## src/rtl/uart_rx_frame_ctrl_if.sv

```systemverilog
// uart_rx_frame_ctrl_if: serial line, frame config, counter handshake and result bundle; brk_det exists only with UART_RX_BREAK_DET_EN
interface uart_rx_frame_ctrl_if #(parameter int DATA_WIDTH = 8);
  logic RX_IN;
  logic [5:0] prescale;
  logic PAR_EN;
  logic PAR_TYP;
  logic [5:0] edge_cnt;
  logic [3:0] bit_cnt;
  logic cnt_enable;
  logic [DATA_WIDTH-1:0] P_DATA;
  logic data_valid;
  logic par_err;
  logic stp_err;
  logic busy;
`ifdef UART_RX_BREAK_DET_EN
  logic brk_det;
  modport master (output RX_IN, prescale, PAR_EN, PAR_TYP, edge_cnt, bit_cnt,
                  input cnt_enable, P_DATA, data_valid, par_err, stp_err, busy, brk_det);
  modport slave (input RX_IN, prescale, PAR_EN, PAR_TYP, edge_cnt, bit_cnt,
                 output cnt_enable, P_DATA, data_valid, par_err, stp_err, busy, brk_det);
`else
  modport master (output RX_IN, prescale, PAR_EN, PAR_TYP, edge_cnt, bit_cnt,
                  input cnt_enable, P_DATA, data_valid, par_err, stp_err, busy);
  modport slave (input RX_IN, prescale, PAR_EN, PAR_TYP, edge_cnt, bit_cnt,
                 output cnt_enable, P_DATA, data_valid, par_err, stp_err, busy);
`endif
endinterface

```

## src/rtl/uart_rx_frame_ctrl.sv

```systemverilog
// uart_rx_frame_ctrl: UART RX frame FSM with 3-sample mid-bit majority vote; UART_RX_BREAK_DET_EN adds break detection
module uart_rx_frame_ctrl #(
  parameter int DATA_WIDTH  = 8,
  parameter int SYNC_STAGES = 2
) (
  input logic CLK,
  input logic RST,
  uart_rx_frame_ctrl_if.slave bus
);
  typedef enum logic [2:0] {IDLE, START, DATA, PARITY, STOP} state_t;
  state_t state_q, state_d;
  logic [SYNC_STAGES-1:0] sync_q, sync_d;
  logic s0_q, s0_d, s1_q, s1_d, maj_q, maj_d, done_q, done_d;
  logic [DATA_WIDTH-1:0] shift_q, shift_d, pdata_q, pdata_d;
  logic [5:0] pre_q, pre_d;
  logic par_en_q, par_en_d, par_typ_q, par_typ_d, par_fail_q, par_fail_d;
  logic dv_q, dv_d, pe_q, pe_d, se_q, se_d;
  logic rx_s, maj, in_frame;
  logic [5:0] mid;
`ifdef UART_RX_BREAK_DET_EN
  logic par_one_q, par_one_d, brk_q, brk_d, bd_q, bd_d;
`endif
  assign rx_s = sync_q[SYNC_STAGES-1];
  assign mid = pre_q >> 1;
  assign in_frame = state_q != IDLE;
  assign maj = (s0_q & s1_q) | (s0_q & rx_s) | (s1_q & rx_s);
  always_comb begin
    state_d = state_q;
    sync_d = {sync_q[SYNC_STAGES-2:0], bus.RX_IN};
    s0_d = (in_frame && bus.edge_cnt == mid - 6'd1) ? rx_s : s0_q;
    s1_d = (in_frame && bus.edge_cnt == mid) ? rx_s : s1_q;
    done_d = in_frame && bus.edge_cnt == mid + 6'd1;
    maj_d = done_d ? maj : maj_q;
    shift_d = shift_q;
    pdata_d = pdata_q;
    pre_d = pre_q;
    par_en_d = par_en_q;
    par_typ_d = par_typ_q;
    par_fail_d = par_fail_q;
    dv_d = 1'b0;
    pe_d = 1'b0;
    se_d = 1'b0;
`ifdef UART_RX_BREAK_DET_EN
    par_one_d = par_one_q;
    brk_d = brk_q && !rx_s;
    bd_d = 1'b0;
`endif
    case (state_q)
      IDLE: if (!rx_s && bus.prescale inside {6'd8, 6'd16, 6'd32}) begin
        state_d = START;
        pre_d = bus.prescale;
        par_en_d = bus.PAR_EN;
        par_typ_d = bus.PAR_TYP;
        par_fail_d = 1'b0;
`ifdef UART_RX_BREAK_DET_EN
        par_one_d = 1'b0;
`endif
      end
      START: if (done_q) state_d = maj_q ? IDLE : DATA;
      DATA: if (done_q) begin
        shift_d = {maj_q, shift_q[DATA_WIDTH-1:1]};
        if (bus.bit_cnt == 4'(DATA_WIDTH)) state_d = par_en_q ? PARITY : STOP;
      end
      PARITY: if (done_q) begin
        par_fail_d = maj_q != (^shift_q ^ par_typ_q);
`ifdef UART_RX_BREAK_DET_EN
        par_one_d = maj_q;
`endif
        state_d = STOP;
      end
      STOP: if (done_q) begin
        se_d = !maj_q;
        pe_d = maj_q && par_fail_q;
        dv_d = maj_q && !par_fail_q;
        if (dv_d) pdata_d = shift_q;
        state_d = IDLE;
      end
      default: state_d = IDLE;
    endcase
`ifdef UART_RX_BREAK_DET_EN
    // break replaces the stop error and parks in STOP until the line returns high
    if (state_q == STOP && done_q && !maj_q && shift_q == '0 && !par_one_q) begin
      se_d = 1'b0;
      bd_d = 1'b1;
      brk_d = 1'b1;
      state_d = STOP;
    end
    if (brk_q) state_d = rx_s ? IDLE : STOP;
`endif
  end
  always_ff @(posedge CLK or posedge RST)
    if (RST) begin
      state_q <= IDLE;
      sync_q <= '1;
      s0_q <= 1'b0;
      s1_q <= 1'b0;
      maj_q <= 1'b0;
      done_q <= 1'b0;
      shift_q <= '0;
      pdata_q <= '0;
      pre_q <= '0;
      par_en_q <= 1'b0;
      par_typ_q <= 1'b0;
      par_fail_q <= 1'b0;
      dv_q <= 1'b0;
      pe_q <= 1'b0;
      se_q <= 1'b0;
`ifdef UART_RX_BREAK_DET_EN
      par_one_q <= 1'b0;
      brk_q <= 1'b0;
      bd_q <= 1'b0;
`endif
    end else begin
      state_q <= state_d;
      sync_q <= sync_d;
      s0_q <= s0_d;
      s1_q <= s1_d;
      maj_q <= maj_d;
      done_q <= done_d;
      shift_q <= shift_d;
      pdata_q <= pdata_d;
      pre_q <= pre_d;
      par_en_q <= par_en_d;
      par_typ_q <= par_typ_d;
      par_fail_q <= par_fail_d;
      dv_q <= dv_d;
      pe_q <= pe_d;
      se_q <= se_d;
`ifdef UART_RX_BREAK_DET_EN
      par_one_q <= par_one_d;
      brk_q <= brk_d;
      bd_q <= bd_d;
`endif
    end
`ifdef UART_RX_BREAK_DET_EN
  assign bus.cnt_enable = in_frame && !brk_q;
  assign bus.brk_det = bd_q;
`else
  assign bus.cnt_enable = in_frame;
`endif
  assign bus.busy = in_frame;
  assign bus.P_DATA = pdata_q;
  assign bus.data_valid = dv_q;
  assign bus.par_err = pe_q;
  assign bus.stp_err = se_q;
endmodule

```

## src/flat_wrapper.sv

```systemverilog
// flat-port wrapper written by rule: the top's interface ports become plain ports
module uart_rx_frame_ctrl_flat 
#(
  parameter int DATA_WIDTH  = 8,
  parameter int SYNC_STAGES = 2
)
  (CLK, RST, bus_RX_IN, bus_prescale, bus_PAR_EN, bus_PAR_TYP, bus_edge_cnt, bus_bit_cnt, bus_cnt_enable, bus_P_DATA, bus_data_valid, bus_par_err, bus_stp_err, bus_busy);
  uart_rx_frame_ctrl_if #(.DATA_WIDTH(DATA_WIDTH)) bus_i ();
  input logic CLK;
  input logic RST;
  input wire logic [$bits(bus_i.RX_IN)-1:0] bus_RX_IN;
  input wire logic [$bits(bus_i.prescale)-1:0] bus_prescale;
  input wire logic [$bits(bus_i.PAR_EN)-1:0] bus_PAR_EN;
  input wire logic [$bits(bus_i.PAR_TYP)-1:0] bus_PAR_TYP;
  input wire logic [$bits(bus_i.edge_cnt)-1:0] bus_edge_cnt;
  input wire logic [$bits(bus_i.bit_cnt)-1:0] bus_bit_cnt;
  output wire logic [$bits(bus_i.cnt_enable)-1:0] bus_cnt_enable;
  output wire logic [$bits(bus_i.P_DATA)-1:0] bus_P_DATA;
  output wire logic [$bits(bus_i.data_valid)-1:0] bus_data_valid;
  output wire logic [$bits(bus_i.par_err)-1:0] bus_par_err;
  output wire logic [$bits(bus_i.stp_err)-1:0] bus_stp_err;
  output wire logic [$bits(bus_i.busy)-1:0] bus_busy;
  assign bus_i.RX_IN = bus_RX_IN;
  assign bus_i.prescale = bus_prescale;
  assign bus_i.PAR_EN = bus_PAR_EN;
  assign bus_i.PAR_TYP = bus_PAR_TYP;
  assign bus_i.edge_cnt = bus_edge_cnt;
  assign bus_i.bit_cnt = bus_bit_cnt;
  assign bus_cnt_enable = bus_i.cnt_enable;
  assign bus_P_DATA = bus_i.P_DATA;
  assign bus_data_valid = bus_i.data_valid;
  assign bus_par_err = bus_i.par_err;
  assign bus_stp_err = bus_i.stp_err;
  assign bus_busy = bus_i.busy;
  uart_rx_frame_ctrl #(.DATA_WIDTH(DATA_WIDTH), .SYNC_STAGES(SYNC_STAGES)) u_core (.CLK(CLK), .RST(RST), .bus(bus_i));
endmodule
```

## config.mk

```make
export PLATFORM = asap7
export DESIGN_NAME = uart_rx_frame_ctrl_flat
export DESIGN_NICKNAME = d
export VERILOG_FILES = /design/src/rtl/uart_rx_frame_ctrl_if.sv /design/src/rtl/uart_rx_frame_ctrl.sv /design/src/flat_wrapper.sv
export SDC_FILE = /design/constraint.sdc
export NUM_CORES = 1
export LEC_CHECK = 0
export ABC_AREA = 1
export BUFFER_PORTS_ARGS = -buffer_cell BUFx2_ASAP7_75t_R
export CORE_ASPECT_RATIO = 0.7
export CORE_UTILIZATION = 50
export CORNER = TC
export CTS_CLUSTER_SIZE = 16
export DETAILED_ROUTE_END_ITERATION = 6
export GPL_TIMING_DRIVEN = 0
export PLACE_DENSITY_LB_ADDON = 0.08
export SYNTH_ARGS = -nofsm -noshare
export SYNTH_HDL_FRONTEND = slang
export SYNTH_SLANG_ARGS = --single-unit
```

## constraint.sdc

```tcl
# times in ps, capacitances in fF
create_clock -name CLK -period 625 [get_ports CLK]
set_clock_uncertainty 20 [all_clocks]
set_input_delay 0 -clock CLK [delete_from_list [all_inputs] [get_ports CLK]]
set_output_delay 0 -clock CLK [all_outputs]
set_load 10 [all_outputs]
```

==> results of run 1 <==
-- layout make-up --
cell class / count / area, um^2
fillers: 373 / 23.30
multi-input cells: 153 / 16.96
flip-flops and latches: 36 / 13.65
repair buffers: 69 / 5.293
inverters: 44 / 1.968
tie cells: 36 / 1.575
well taps: 50 / 1.458
plain buffers: 8 / 1.094
clock buffers: 8 / 0.6853
-- registers in the layout, summed over array words and instances, names as in the netlist, 2 cells and up --
signal / count
u_core.state_q: 3
u_core.sync_q: 2
u_core.bus.P_DATA: 8
u_core.pre_q: 5
u_core.shift_q: 8
-- worst paths after layout --
| kind | depth (start not counted) | from | end | slack (ps) |
|---|---|---|---|---|
| setup / recovery | 7 | u_core.state_q[1] | u_core.state_q[2] | 323 |
| hold / removal | 6 | bus_prescale[5] | u_core.pre_q[5] | 2 |
| setup reg to reg | 7 | u_core.state_q[1] | u_core.state_q[2] | 323 |
| hold reg to reg | 1 | u_core.sync_q[0] | u_core.sync_q[1] | 26 |
| max in group asynchronous | 8 | RST | u_core.sync_q[1] | 500 |
| min in group asynchronous | 7 | RST | u_core.bus.P_DATA[3] | 17 |
-- metal layers --
metal / up-vias / share of wire
M1: 927 / -
M2: 1232 / 0.46
M3: 104 / 0.42
M4: 26 / 0.087
M5: 0 / 0.031
M6: 0 / 0
M7: - / 0
-- cells in the final DEF (no fill, tap or decap), types with 10 or more instances in the layout --
| cell type | instances |
|---|---|
| AO21x1 | 10 |
| BUFx2 | 75 |
| DFFASRHQNx1 | 36 |
| INVx1 | 43 |
| NAND2x1 | 27 |
| NOR2x1 | 25 |
| OAI21x1 | 12 |
| TIEHIx1 | 36 |
| XOR2x2 | 18 |
-- kinds of logic after synthesis --
family | after synthesis | share of synthesized area
xor gates and xnor gates | 22 | 0.1047
and+or+nand+nor | 90 | 0.2703
DFF | 36 | 0.4048
AOI/OAI and AO/OA | 39 | 0.1202
buffers and inverters | 52 | 0.09083
other | 1 | 0.001298
adders and majority gates | 2 | 0.007785
-- power breakdown --
part / leakage [nW] / switching [mW] / total, mW / internal (mW)
sequential: 5.43 / 0.0121 / 0.0724 / 0.0603
combinational: 26.6 / 0.0694 / 0.136 / 0.0667
clock: 0.716 / 0.0215 / 0.0381 / 0.0166
total: 32.8 / 0.103 / 0.247 / 0.144
-- stage by stage --
stage	cell area (um^2)	utilization	power [mW]	hold WS (ps)	cells
after floorplan	35.24	-	0.1877	-30.38	277
after global placement	39.10	0.5927	0.2019	-14.60	360
after CTS	41.90	0.6351	0.2460	0.8296	397
after detailed placement	39.10	0.5927	0.2027	-14.52	360
after global routing	42.68	0.6469	0.2562	1.254	404
final	42.68	0.6469	0.2466	1.750	404
-- worst reg2reg max path, stage by stage (launching register included) --
cell and delay, ps:
DFFASRHQNx1 84, INVx1 30, AND3x2 47, OAI21x1 17, BUFx2 22, NAND2x1 35
NAND2x1 21, OAI21x1 11
==> flow_summary.yaml, run 1 <==
cells_and_area:
  diodes: 0
  syn2layout_area_growth_pct: 26.60
  nNetsFinal: 374
  drive_gt1_frac: 0.4068
power:
  ir_worst_vdd_uv: 2152
  p_leak_nw: 32.79
  power-per-cell-area_nw_per_um2: 5778
placement:
  pre_cts_ws_ps: 337.1
  port_buffers: 33
  gp_congestion: 0.5584
  hpwl_um: 436.2
timing:
  fin_crit_sh: 0.4831
  fmax_mhz: 3312
  grt_setup_unrepaired: "no"
  hold_violations: 0
  slew_headroom: 0.7862
  slew_viol_final: 0
  setup_violations: 0
  finalSetupTns_ps: 0
  tightestPinTransition_ps: 68.40
  setup_ws_ps: 323.1
  min_period_ps: 301.9
detailed_routing:
  drc: 0
  initialDrtViolationCount: 41
  ant_nets: 0
  wl_per_cell_um: 1.416
  drt-vias-per-instance: 5.666
  m4_length_um: 50
  firstDrtPassIters: 3
  wirelength_um: 572
  vias: 2289
  wl_m2_um: 261
  wl_m3_um: 242
hold_path:
  hold_class: "input port to flip-flop"
setup_path:
  cp.arrival_ps: 318
  critical_path.top_delay_family: "simple AND/OR/NAND/NOR gates"
  cp_max_fo: 6
  required_ps: 641
  cpPeakStageDelay_ps: 84
  critPathBufInv: 2
  cp-start-kind: "flip-flop"
  cp_cell_sequence: "INVx1 > AND3x2 > OAI21x1 > BUFx2 > NAND2x1 > NAND2x1 > OAI21x1"
  crit_type: "flip-flop to flip-flop"
  critPathSlowestCell: "DFFASRHQNx1"
  end_kind: "flip-flop"
floorplanning:
  rows: 25
  initial_core_util: 0.5109
  die-area_um2: 104.8
  coreArea_um2: 65.97
  fp.dieH_um: 8.869
  die_w_um: 11.81
  ios: 34
grt:
  grt_first_pass_wirelength_um: 950
  grt_max_degree: 37
  grt.busiest_layer: "M2"
  overflow: 0
  use_m4: 0.02595
  grt_pass1_vias: 2107
  m3_usage: 0.1205
  m2_usage: 0.1847
  grt_usage: 0.07104
clock_tree:
  path_clk_slew_ps: 30
  cts_tree: "done"
  clock_latency_ps: 52
  cts_resized: 0
  numCtsBuffers: 5
  cts_setup_buffers: 0
  cts_hold_buf: 29
  htreeDepth: 2
  clock-sinks: 36
  cts_root_buffer: "BUFx2"
  clock_path_buffers: 2
synth:
  synth_top_cell_by_area: "DFFASRHQNx1"
  synth.most_common_cell: "INVx1"
  seq_area_frac_synth: 0.4048
  yosys_warnings: 1
  netlist_area_um2: 33.71
  synth_common_cells: "INVx1, DFFASRHQNx1, NAND2x1"
  synth_seq_cells: 36
  synth_top_cell_area_share: 0.4048
  ys_types: 29
  synth_async_sr_flop_share: 1.000
  yosys-top-cells-area: "DFFASRHQNx1, XOR2x2, NAND2x1"
  synthCells: 242
  syn_avg_cell_area_um2: 0.1393
  ys.flop_type: "DFFASRHQNx1"
run_status:
  status: "completed"
job:
  cap_violations: 0
No activity file was read; power rests on OpenSTA's default activity.
==> run 2: changes to the inputs <==
clock period = 310 ps   (was 625 ps; I/O delays follow)
==> run 2 against run 1 <==
Effect of this change:
- clock power is 100% higher
- routed wire length up 0.35%
- global-route usage unchanged
- utilization rose by 0.13 points
- design area rose by 0.20%
- first-iteration DRC count down 27%
- sequential cell count unchanged
- largest cell class unchanged
==> flow_summary.yaml, run 2 (synthesis results as in run 1) <==
timing:
  fmax_mhz: 3357
  setup_ws_ps: 12.08
  setup_violations: 0
  slew_viol_final: 0
  min_period_ps: 297.9
  fin_crit_sh: 0.9610
  tightestPinTransition_ps: 68.40
  fin_hold_ws_ps: 2.004
  hold_violations: 0
  grt_setup_unrepaired: "no"
  finalSetupTns_ps: 0
  slew_headroom: 0.7862
setup_path:
  cp-start-kind: "flip-flop"
  cp_cell_sequence: "INVx1 > AND3x2 > OAI21x1 > BUFx2 > NAND2x1 > NAND2x1 > OAI21x1"
  critPathSlowestCell: "DFFASRHQNx1"
  required_ps: 325
  cp.arrival_ps: 313
  cp_max_fo: 6
  crit_type: "flip-flop to flip-flop"
  end_kind: "flip-flop"
  cpPeakStageDelay_ps: 81
  critical_path.top_delay_family: "simple AND/OR/NAND/NOR gates"
  critPathBufInv: 2
cells_and_area:
  drive_gt1_frac: 0.4085
  layout_common_cells: "BUFx2, INVx1, DFFASRHQNx1, TIEHIx1, NAND2x1"
  diodes: 0
  finalNonFillerCells: 405
  multi_input_area_um2: 16.96
  final_common_cell: "BUFx2"
  fin_area_um2: 42.76
  syn2layout_area_growth_pct: 26.86
  fill_cells: 374
  final_core_util: 0.6482
  nNetsFinal: 375
  register_area_um2: 13.65
floorplanning:
  rows: 25
  coreArea_um2: 65.97
  die-area_um2: 104.8
  die_w_um: 11.81
  initial_core_util: 0.5109
  fp.dieH_um: 8.869
  ios: 34
clock_tree:
  cts_resized: 0
  numCtsBuffers: 5
  clock_path_buffers: 2
  htreeDepth: 2
  cts_root_buffer: "BUFx2"
  path_clk_slew_ps: 30
  clock_latency_ps: 52
  cts_tree: "done"
  clock-sinks: 36
detailed_routing:
  ant_nets: 0
  wl_m3_um: 241
  vias: 2282
  firstDrtPassIters: 2
  drc: 0
  wl_per_cell_um: 1.417
  m4_length_um: 50
  wl_m2_um: 263
  drt-vias-per-instance: 5.635
  initialDrtViolationCount: 30
  wirelength_um: 574
placement:
  numPlacedInstances: 360
  port_buffers: 33
  gp_congestion: 0.5584
  pre_cts_ws_ps: 22.08
  hpwl_um: 436.2
  dpl-instance-area_um2: 39.10
grt:
  overflow: 0
  grt_first_pass_wirelength_um: 950
  grt_max_degree: 37
  grt_usage: 0.07104
  grt_pass1_vias: 2107
power:
  ir_worst_vdd_uv: 4343
  p_total_uw: 498.6
  power-per-cell-area_nw_per_um2: 11660
  p_leak_nw: 32.95
run_status:
  status: "completed"
hold_path:
  hold_class: "input port to flip-flop"
job:
  cap_violations: 0
run 2: cell count changes in the layout (fill, tap and decap cells not counted), sizes merged:
cell,delta
BUF,+1
run 2: timing repair:
item                                   4_1_cts  5_1_grt
setup buffers                                0        1
endpoints found under the hold margin       13       21
setup endpoints to repair                    0        3
hold buffers                                29        5
run 2: power breakdown:
group	internal (mW)	switching, mW
clock network	0.0334	0.0431
logic	0.136	0.141
registers	0.122	0.0242
total	0.291	0.208
run 2: tightest hold or removal path: cells and delay by family:
family / cells / cell delay (ps)
and+or+nand+nor: 1 / 11
buffers and inverters: 4 / 63
AOI/OAI and AO/OA: 1 / 18
run 2: final timing paths:
kind	cells past startpoint	to	start	slack [ps]
worst max-delay path	7	u_core.state_q[1]	u_core.state_q[1]	12
worst min-delay path	6	u_core.pre_q[5]	bus_prescale[5]	2
worst max register to register	7	u_core.state_q[1]	u_core.state_q[1]	12
worst min register to register	1	u_core.sync_q[1]	u_core.sync_q[0]	26
max in group asynchronous	8	u_core.sync_q[1]	RST	185
min in group asynchronous	7	u_core.bus.data_valid	RST	17
run 2: area by class of cell:
class | count | area share
clock buffers | 8 | 0.01602
flip-flops and latches | 36 | 0.3191
tie cells | 36 | 0.03682
repair buffers | 70 | 0.1258
inverters | 44 | 0.04603
multi-input cells | 153 | 0.3965
plain buffers | 8 | 0.02557
well taps | 50 | 0.03409
run 2: per-layer routing:
metal	vias up	part of all wire	GRT usage
M7	-	0	0
M6	0	0	0
M5	0	0.031	0.01959
M4	26	0.087	0.02595
M3	102	0.42	0.1205
M2	1225	0.46	0.1847
M1	929	-	-
